### config.mk
export PLATFORM = asap7
export DESIGN_NAME = cache_line_adapter
export DESIGN_NICKNAME = d
export VERILOG_FILES = /design/src/rtl/cache_line_adapter.sv
export SDC_FILE = /design/constraint.sdc
export NUM_CORES = 1
export LEC_CHECK = 0
export BUFFER_PORTS_ARGS = -buffer_cell BUFx2_ASAP7_75t_R
export CAP_MARGIN = 25
export CORE_ASPECT_RATIO = 1.1
export CORE_MARGIN = 1
export CORE_UTILIZATION = 40
export CORNER = BC
export DETAILED_ROUTE_END_ITERATION = 12
export PLACE_DENSITY_LB_ADDON = 0.05
export SKIP_CTS_REPAIR_TIMING = 1
export SLEW_MARGIN = 20
export SYNTH_ARGS = -nofsm -noshare
export SYNTH_HDL_FRONTEND = slang
export SYNTH_SLANG_ARGS = --single-unit
### constraint.sdc
# times in ps, capacitances in fF
create_clock -name clk -period 175 [get_ports clk]
set_input_delay 26.25 -clock clk [delete_from_list [all_inputs] [get_ports clk]]
set_output_delay 26.25 -clock clk [all_outputs]
set_load 2 [all_outputs]
### src/rtl/cache_line_adapter.sv
`default_nettype none
// ============================================================================
// Module      : cache_line_adapter
// Description : Bridges a cache datapath to a burst-oriented memory port.
//               Read bursts assemble num_beats narrow beats into a full
//               line register (line_o). Write bursts stream a buffered line
//               out beat by beat, lowest address first.
// Ports       : clk, rst (sync, active-high)
//               cache side : addr_i, read_i, write_i, line_i -> line_o,
//                            resp_o, err_o
//               memory side: mem_addr_o, mem_read_o, mem_write_o,
//                            mem_wdata_o <- mem_rdata_i, mem_resp_i
// Options     : CACHE_LINE_ADAPTER_TIMEOUT_EN - per-beat idle timeout that
//               aborts a stuck burst and pulses err_o with resp_o.
// Revision    : 1.0 - initial release
// ============================================================================
module cache_line_adapter #(
    parameter int s_offset       = 5,
    parameter int s_line         = 8 * 2**s_offset,
    parameter int s_beat         = 64,
    parameter int num_beats      = s_line / s_beat,
    parameter int TIMEOUT_CYCLES = 255
) (
    input  logic              clk,
    input  logic              rst,
    input  logic [31:0]       addr_i,
    input  logic              read_i,
    input  logic              write_i,
    input  logic [s_line-1:0] line_i,
    output logic [s_line-1:0] line_o,
    output logic              resp_o,
    output logic              err_o,
    output logic [31:0]       mem_addr_o,
    output logic              mem_read_o,
    output logic              mem_write_o,
    output logic [s_beat-1:0] mem_wdata_o,
    input  logic [s_beat-1:0] mem_rdata_i,
    input  logic              mem_resp_i
);

    localparam int BEAT_W = (num_beats > 1) ? $clog2(num_beats) : 1;

    typedef enum logic [1:0] {
        IDLE  = 2'd0,
        READ  = 2'd1,
        WRITE = 2'd2,
        DONE  = 2'd3
    } state_t;

    state_t                r_state;
    state_t                w_next;
    logic [31-s_offset:0]  r_addr_hi;
    logic [s_line-1:0]     r_wbuf;
    logic [s_line-1:0]     r_line;
    logic [BEAT_W-1:0]     r_beat;
    logic                  w_last;
    logic                  w_busy;
    logic                  w_timeout;
    logic                  w_unused;

    assign w_last     = (r_beat == BEAT_W'(num_beats - 1));
    assign w_busy     = (r_state == READ) || (r_state == WRITE);
    assign line_o     = r_line;
    assign mem_addr_o = {r_addr_hi, {s_offset{1'b0}}};

    // Byte-offset bits of the request address never reach memory.
    assign w_unused   = ^{addr_i[s_offset-1:0], (TIMEOUT_CYCLES > 0)};

`ifdef CACHE_LINE_ADAPTER_TIMEOUT_EN
    localparam int TMO_W = ($clog2(TIMEOUT_CYCLES + 1) > 8) ?
                           $clog2(TIMEOUT_CYCLES + 1) : 8;

    logic [TMO_W-1:0] r_tmo_cnt;
    logic             r_err;

    // Abort on the cycle the counter would step onto TIMEOUT_CYCLES.
    assign w_timeout = w_busy && !mem_resp_i &&
                       (r_tmo_cnt == TMO_W'(TIMEOUT_CYCLES - 1));

    always_ff @(posedge clk) begin
        if (rst) begin
            r_tmo_cnt <= '0;
            r_err     <= 1'b0;
        end else begin
            // Cleared on every state entry and every accepted beat.
            if ((w_next != r_state) || mem_resp_i) begin
                r_tmo_cnt <= '0;
            end else if (w_busy) begin
                r_tmo_cnt <= r_tmo_cnt + 1'b1;
            end
            if (r_state == IDLE) begin
                r_err <= 1'b0;
            end else if (w_timeout) begin
                r_err <= 1'b1;
            end
        end
    end
`else
    assign w_timeout = 1'b0;
`endif

    // ------------------------------------------------------------------
    // State register
    // ------------------------------------------------------------------
    always_ff @(posedge clk) begin
        if (rst) begin
            r_state <= IDLE;
        end else begin
            r_state <= w_next;
        end
    end

    // ------------------------------------------------------------------
    // Next state and memory-side outputs, decoded from registered state
    // ------------------------------------------------------------------
    always_comb begin
        w_next      = r_state;
        mem_read_o  = 1'b0;
        mem_write_o = 1'b0;
        mem_wdata_o = '0;
        resp_o      = 1'b0;
        err_o       = 1'b0;
        case (r_state)
            IDLE: begin
                if (write_i) begin
                    w_next = WRITE;
                end else if (read_i) begin
                    w_next = READ;
                end
            end
            READ: begin
                mem_read_o = 1'b1;
                if ((mem_resp_i && w_last) || w_timeout) begin
                    w_next = DONE;
                end
            end
            WRITE: begin
                mem_write_o = 1'b1;
                mem_wdata_o = r_wbuf[s_beat*int'(r_beat) +: s_beat];
                if ((mem_resp_i && w_last) || w_timeout) begin
                    w_next = DONE;
                end
            end
            DONE: begin
                resp_o = 1'b1;
`ifdef CACHE_LINE_ADAPTER_TIMEOUT_EN
                err_o  = r_err;
`endif
                w_next = IDLE;
            end
            default: w_next = IDLE;
        endcase
    end

    // ------------------------------------------------------------------
    // Datapath: request capture, beat counter, line assembly
    // ------------------------------------------------------------------
    always_ff @(posedge clk) begin
        if (rst) begin
            r_addr_hi <= '0;
            r_wbuf    <= '0;
            r_line    <= '0;
            r_beat    <= '0;
        end else begin
            case (r_state)
                IDLE: begin
                    if (write_i) begin
                        r_wbuf    <= line_i;
                        r_addr_hi <= addr_i[31:s_offset];
                        r_beat    <= '0;
                    end else if (read_i) begin
                        r_addr_hi <= addr_i[31:s_offset];
                        r_beat    <= '0;
                    end
                end
                READ: begin
                    if (mem_resp_i) begin
                        r_line[s_beat*int'(r_beat) +: s_beat] <= mem_rdata_i;
                        r_beat <= w_last ? '0 : r_beat + 1'b1;
                    end
                end
                WRITE: begin
                    if (mem_resp_i) begin
                        r_beat <= w_last ? '0 : r_beat + 1'b1;
                    end
                end
                default: ;
            endcase
        end
    end

endmodule
`default_nettype wire

==> results of run 1 <==
[synthesized netlist by cell type, types with 2 or more instances]
cell,n
AND2x2,4
AO21x1,133
BUFx2,186
BUFx3,39
BUFx4f,17
BUFx6f,8
DFFHQNx1,543
INVx1,417
NAND2x1,541
NOR2x1,2
OA211x2,669
OA21x2,67
OR3x1,4
OR4x1,3
OR5x1,2
[routing by layer]
| metal | wire length (um) | part of all wire [%] | global-route usage (%) | vias up |
|---|---|---|---|---|
| M7 | 0 | 0 | 0 | - |
| M6 | 0 | 0 | 0 | 0 |
| M5 | 447 | 4.1 | 3.977 | 2 |
| M4 | 1290 | 12 | 4.520 | 408 |
| M3 | 4936 | 46 | 20.24 | 2221 |
| M2 | 4131 | 38 | 27.95 | 16403 |
| M1 | - | - | - | 11732 |
[kinds of logic (layout without fill, tap and decap cells)]
family,Yosys count,count (layout),share of synthesized area [%]
DFF,543,543,46.23
and+or+nand+nor,558,558,14.29
other,1,6,0.01277
buffers and inverters,668,2136,11.22
AOI/OAI and AO/OA,871,871,28.24
[path summary, 6_finish.rpt]
check / from / endpoint / slack (ps) / cells after the start
max: r_beat[0]$_SDFFE_PP0P_ / mem_wdata_o[11] / -117 / 8
min: mem_rdata_i[2] / line_o[194]$_SDFFE_PP0P_ / -27 / 2
max reg2reg: r_beat[0]$_SDFFE_PP0P_ / line_o[175]$_SDFFE_PP0P_ / -61 / 10
min reg2reg: line_o[204]$_SDFFE_PP0P_ / line_o[204]$_SDFFE_PP0P_ / 57 / 2
[sequential cells by signal, indices dropped and copies added (netlist names)]
signal	cells
line_o	256
r_wbuf	256
r_addr_hi	27
r_beat	2
r_state	2
[cells in the final DEF, fill, tap and decap left out, types with 27 or more instances in the layout]
cell type	count
DFFHQNx1	541
OA21x2	67
BUFx3	97
BUFx16f	27
OA211x2	669
BUFx6f	91
INVx1	414
BUFx12f	44
BUFx2	1404
NAND2x2	56
NAND2x1	485
AO21x1	133
[power breakdown]
part | switching (mW) | internal, mW
combinational | 0.947 | 1.30
sequential | 0.168 | 5.02
clock | 1.73 | 1.91
[area by class of cell]
| type | instances | area, sq um |
|---|---|---|
| repair buffers | 1666 | 139.6 |
| tie cells | 6 | 0.2624 |
| inverters | 418 | 18.40 |
| clock inverters | 8 | 0.8602 |
| flip-flops and latches | 543 | 158.4 |
| fillers | 4444 | 363.5 |
| well taps | 283 | 8.252 |
| multi-input cells | 1429 | 149.2 |
| clock buffers | 44 | 11.77 |
[worst reg2reg max path, stage by stage, from the launching register on]
cell      delay (ps)
DFFHQNx3          56
BUFx3             18
BUFx6f            12
INVx4              5
OR5x2             37
BUFx6f            17
BUFx3             19
BUFx6f            13
BUFx12f           14
NAND2x2           16
OA211x2           20
[through the flow]
stage / cells / area [sq um]
finish: 4397 / 486.7
global route: 4397 / 486.7
CTS: 3588 / 413.2
detailed placement: 3536 / 400.6
global placement: 3536 / 400.6
floorplan: 2646 / 344.8
==> impl_metrics.toml, run 1 <==
[grt]
grt_pass1_vias = 23927
overflow = 0
grt_util_all_layers_pct = 11.46
grt_max_degree = 129
grt_first_pass_wirelength_um = 14190

[cells_and_area]
drive_gt1_share_pct = 61.38
areaGrowthSynthToFinish_pct = 42.09
fin_nets = 4450
num_antenna_cells = 0
post-route-util_pct = 57.25

[setup_path]
worst-path-max-fanout = 7
end_kind = "primary output"
cpPeakStageDelay_ps = 58
cp_slowest_cell = "DFFHQNx3"
crit_required_ps = 149
worstSetupPathType = "reg2out"
worstPathCellList = "BUFx6f, BUFx6f, BUFx12f, BUFx12f, NAND2x1, OA211x2, OA21x2, BUFx2"
worst_path_dominant_cell_family = "buffers and inverters"
cp_data_arrival_time_ps = 265
critPathBufInv = 5
crit_path_start_kind = "flop"

[timing]
setup_viol = 643
timing.final.ws_setup_ps = -116.6
holdWs_ps = -27.40
slew_violations = 0
fin_skew_ps = 7.189
finalSetupTns_ps = -20574
finalCritPeriodShare_pct = 166.6
slew_headroom_pct = 43.93
worstMarginPinSlew_ps = 179.4
min_period_ps = 291.6
rsz0062_at_grt = "yes"
fmax_mhz = 3429
hold_viol = 332

[placement]
io_buffers = 701
post-place-ws_ps = -32.08
place_congestion = 0.5810
hpwl_um = 7390

[yosys]
synth-seq-cells = 543
synth.largest_area_cell = "DFFHQNx1"
async_flop_share_pct = 0
synth_top_area_share_pct = 46.23
synthCells = 2641
ys_types = 21
syn_area_sq_um = 342.5
yosys_warnings = 1
avgSynthCellArea_sq_um = 0.1297
synth_area_leaders = "DFFHQNx1 (46%), OA211x2 (23%), NAND2x1 (14%), INVx1 (5.3%), BUFx2 (4.0%)"
synthFlopType = "DFFHQNx1"
seq_area_frac_synth_pct = 46.23

[floorplanning]
die_height_um = 32.69
initial_core_util_pct = 40.29
core_sq_um = 850.1
die_w_um = 29.90
die_area_sq_um = 977.4
rows = 113
ios = 713

[clock_network]
cts_tree = "done"
clk_pin_slew_worst_paths_ps = 17
h-tree-depth = 1
clockBufferDepth = 3
clkLatencyLatePin_ps = 78
root_buffer = "BUFx8"
cts_made_buffers = 29
clock_sinks = 543

[run_status]
status = "finished with violations"
failed_checks = "hold timing, setup timing"

[route]
avgRoutedWirePerCell_um = 2.458
drtIter0Drc = 586
ant_nets = 0
drt_first_pass_iters = 5
vias = 30766
wl_um = 10810
drc = 0
viasPerCell = 6.997

[job]
max_cap_viol_count = 0

[power_and_ir_drop]
total_power_mw = 11.08
ir_worst_vdd_v = 0.01394
p_per_area_nw_per_um2 = 22780
p_leak_nw = 339.9

[hold_path]
min_path_type = "in2reg"
Note: power is estimated with default switching activity, not from simulation.
==> run 2, diff against run 1 <==
==> constraint.sdc (replaced) <==
# times in ps, capacitances in fF
create_clock -name clk -period 175 [get_ports clk]
set_input_delay 26.25 -clock clk [delete_from_list [all_inputs] [get_ports clk]]
set_output_delay 26.25 -clock clk [all_outputs]
set_load 1 [all_outputs]
==> run 2 against run 1 <==
The flow still finishes with violations (hold timing, setup timing). Worst setup slack improved by 7.8 ps. Clock power fell by 2%. Total power decreased by 1.6%. Routed wire length fell by 5.4%. Critical path depth is 1 lower. Combinational power fell by 5%. Die area did not move. Non-clock buffer count fell by 56. First-iteration DRC count is 2.9% higher. Clock-buffer cell count is 1 lower. Sequential share of layout area is 0.71 points higher. Via count is 1.9% lower. Critical endpoint is now mem_wdata_o[35]. Largest cell class unchanged.
==> impl_metrics.toml, run 2 (same netlist as run 1, synthesis figures left out) <==
[timing]
fmax_mhz = 3524
finalSetupTns_ps = -18325
min_period_ps = 283.8
timing.final.ws_setup_ps = -108.8
fin_skew_ps = 6.486
worstMarginPinSlew_ps = 245.8
holdWs_ps = -27.27
finalCritPeriodShare_pct = 162.2
setup_viol = 604
rsz0062_at_grt = "yes"
hold_viol = 341
slew_violations = 0
slew_headroom_pct = 23.19

[power_and_ir_drop]
p_leak_nw = 322.7
p_per_area_nw_per_um2 = 22900
ir_worst_vdd_v = 0.01092

[job]
max_cap_viol_count = 0

[clock_network]
cts_tree = "done"
root_buffer = "BUFx8"
clock_sinks = 543
clk_pin_slew_worst_paths_ps = 18
cts_made_buffers = 29
clockBufferDepth = 3
clkLatencyLatePin_ps = 76
h-tree-depth = 1

[grt]
grt_first_pass_wirelength_um = 14060
grt_pass1_vias = 23800
grt_util_all_layers_pct = 11.26
overflow = 0
grt_max_degree = 139

[cells_and_area]
drive_gt1_share_pct = 60.46
finalNonFillerCells = 4342
final_common_cell = "BUFx2"
post-route-util_pct = 56.02
fin_nets = 4394
mostFrequentLayoutCells = "BUFx2 (1422), OA211x2 (669), DFFHQNx1 (541), NAND2x1 (500), INVx1 (415)"
areaGrowthSynthToFinish_pct = 39.05
num_antenna_cells = 0
final_area_sq_um = 476.3

[route]
vias = 30170
ant_nets = 0
viasPerCell = 6.948
wl_um = 10220
drtIter0Drc = 603
avgRoutedWirePerCell_um = 2.354
drc = 0
drt_first_pass_iters = 4

[floorplanning]
initial_core_util_pct = 40.29
die_height_um = 32.69
core_sq_um = 850.1
ios = 713
die_w_um = 29.90
rows = 113
die_area_sq_um = 977.4

[placement]
io_buffers = 701
placed_cell_area_sq_um = 400.7
place_congestion = 0.5911
hpwl_um = 7260
dp_cells = 3529

[setup_path]
cp_slowest_cell = "DFFHQNx3"
worstPathCellList = "BUFx12f, BUFx6f, BUFx16f, NAND2x2, OA211x2, OA21x2, BUFx2"
cpPeakStageDelay_ps = 59
reg2reg_setup_slack_ps = -36
crit_required_ps = 149
crit_path_start_kind = "flop"
worst-path-max-fanout = 8
critPathBufInv = 4
end_kind = "primary output"
worstSetupPathType = "reg2out"
worst_path_dominant_cell_family = "buffers and inverters"
cp_data_arrival_time_ps = 258

[hold_path]
min_path_type = "in2reg"

[run_status]
status = "finished with violations"
failed_checks = "hold timing, setup timing"
## run 2: report_power, final
| part | leakage, nW | internal (mW) | total, mW | switching, mW |
|---|---|---|---|---|
| logic | 222 | 1.25 | 2.14 | 0.894 |
| registers | 88.6 | 5.02 | 5.18 | 0.162 |
| clock network | 11.8 | 1.87 | 3.58 | 1.72 |
| total | 323 | 8.13 | 10.9 | 2.77 |
## run 2: worst reg2reg max path: stages, from the launching register on
cell and delay, ps:
DFFHQNx1 45, BUFx3 18, BUFx3 13, NAND2x1 8
OR4x2 37, BUFx6f 19, BUFx6f 29, NAND2x1 15
OA211x2 20
## run 2: final timing paths
path	from	endpoint	cells past startpoint
setup / recovery	r_beat[0]$_SDFFE_PP0P_	mem_wdata_o[35]	7
hold reg to reg	line_o[212]$_SDFFE_PP0P_	line_o[212]$_SDFFE_PP0P_	2
hold / removal	mem_rdata_i[12]	line_o[76]$_SDFFE_PP0P_	2
setup reg to reg	r_state[1]$_SDFFE_PP0P_	line_o[79]$_SDFFE_PP0P_	8
## run 2: layout make-up
class	instances	area, sq um
clock buffers	43	11.39
inverters	418	18.36
flip-flops and latches	543	158.4
tie cells	6	0.2624
multi-input cells	1429	148.2
clock inverters	10	0.8311
fillers	4539	373.9
repair buffers	1610	130.5
well taps	283	8.252
## run 2: layer usage
layer | share of wire (%) | routed length (um) | vias up | track usage (%)
M1 | - | - | 11621 | -
M2 | 39 | 3966 | 16119 | 27.63
M3 | 44 | 4545 | 2005 | 19.83
M4 | 11 | 1169 | 423 | 4.155
M5 | 5.3 | 540 | 2 | 4.132
M6 | 0 | 0 | 0 | 0
M7 | 0 | 0 | - | 0
## run 2: stage by stage
step / hold WS (ps) / power, mW / setup slack [ps]
global placement: 39.58 / 7.036 / -28.90
global route: -30.75 / 11.17 / -118.4
floorplan: 20.98 / 6.553 / -4.960
detailed placement: 39.56 / 7.040 / -30.09
CTS: -42.86 / 10.53 / -113.1
finish: -27.27 / 10.91 / -108.8
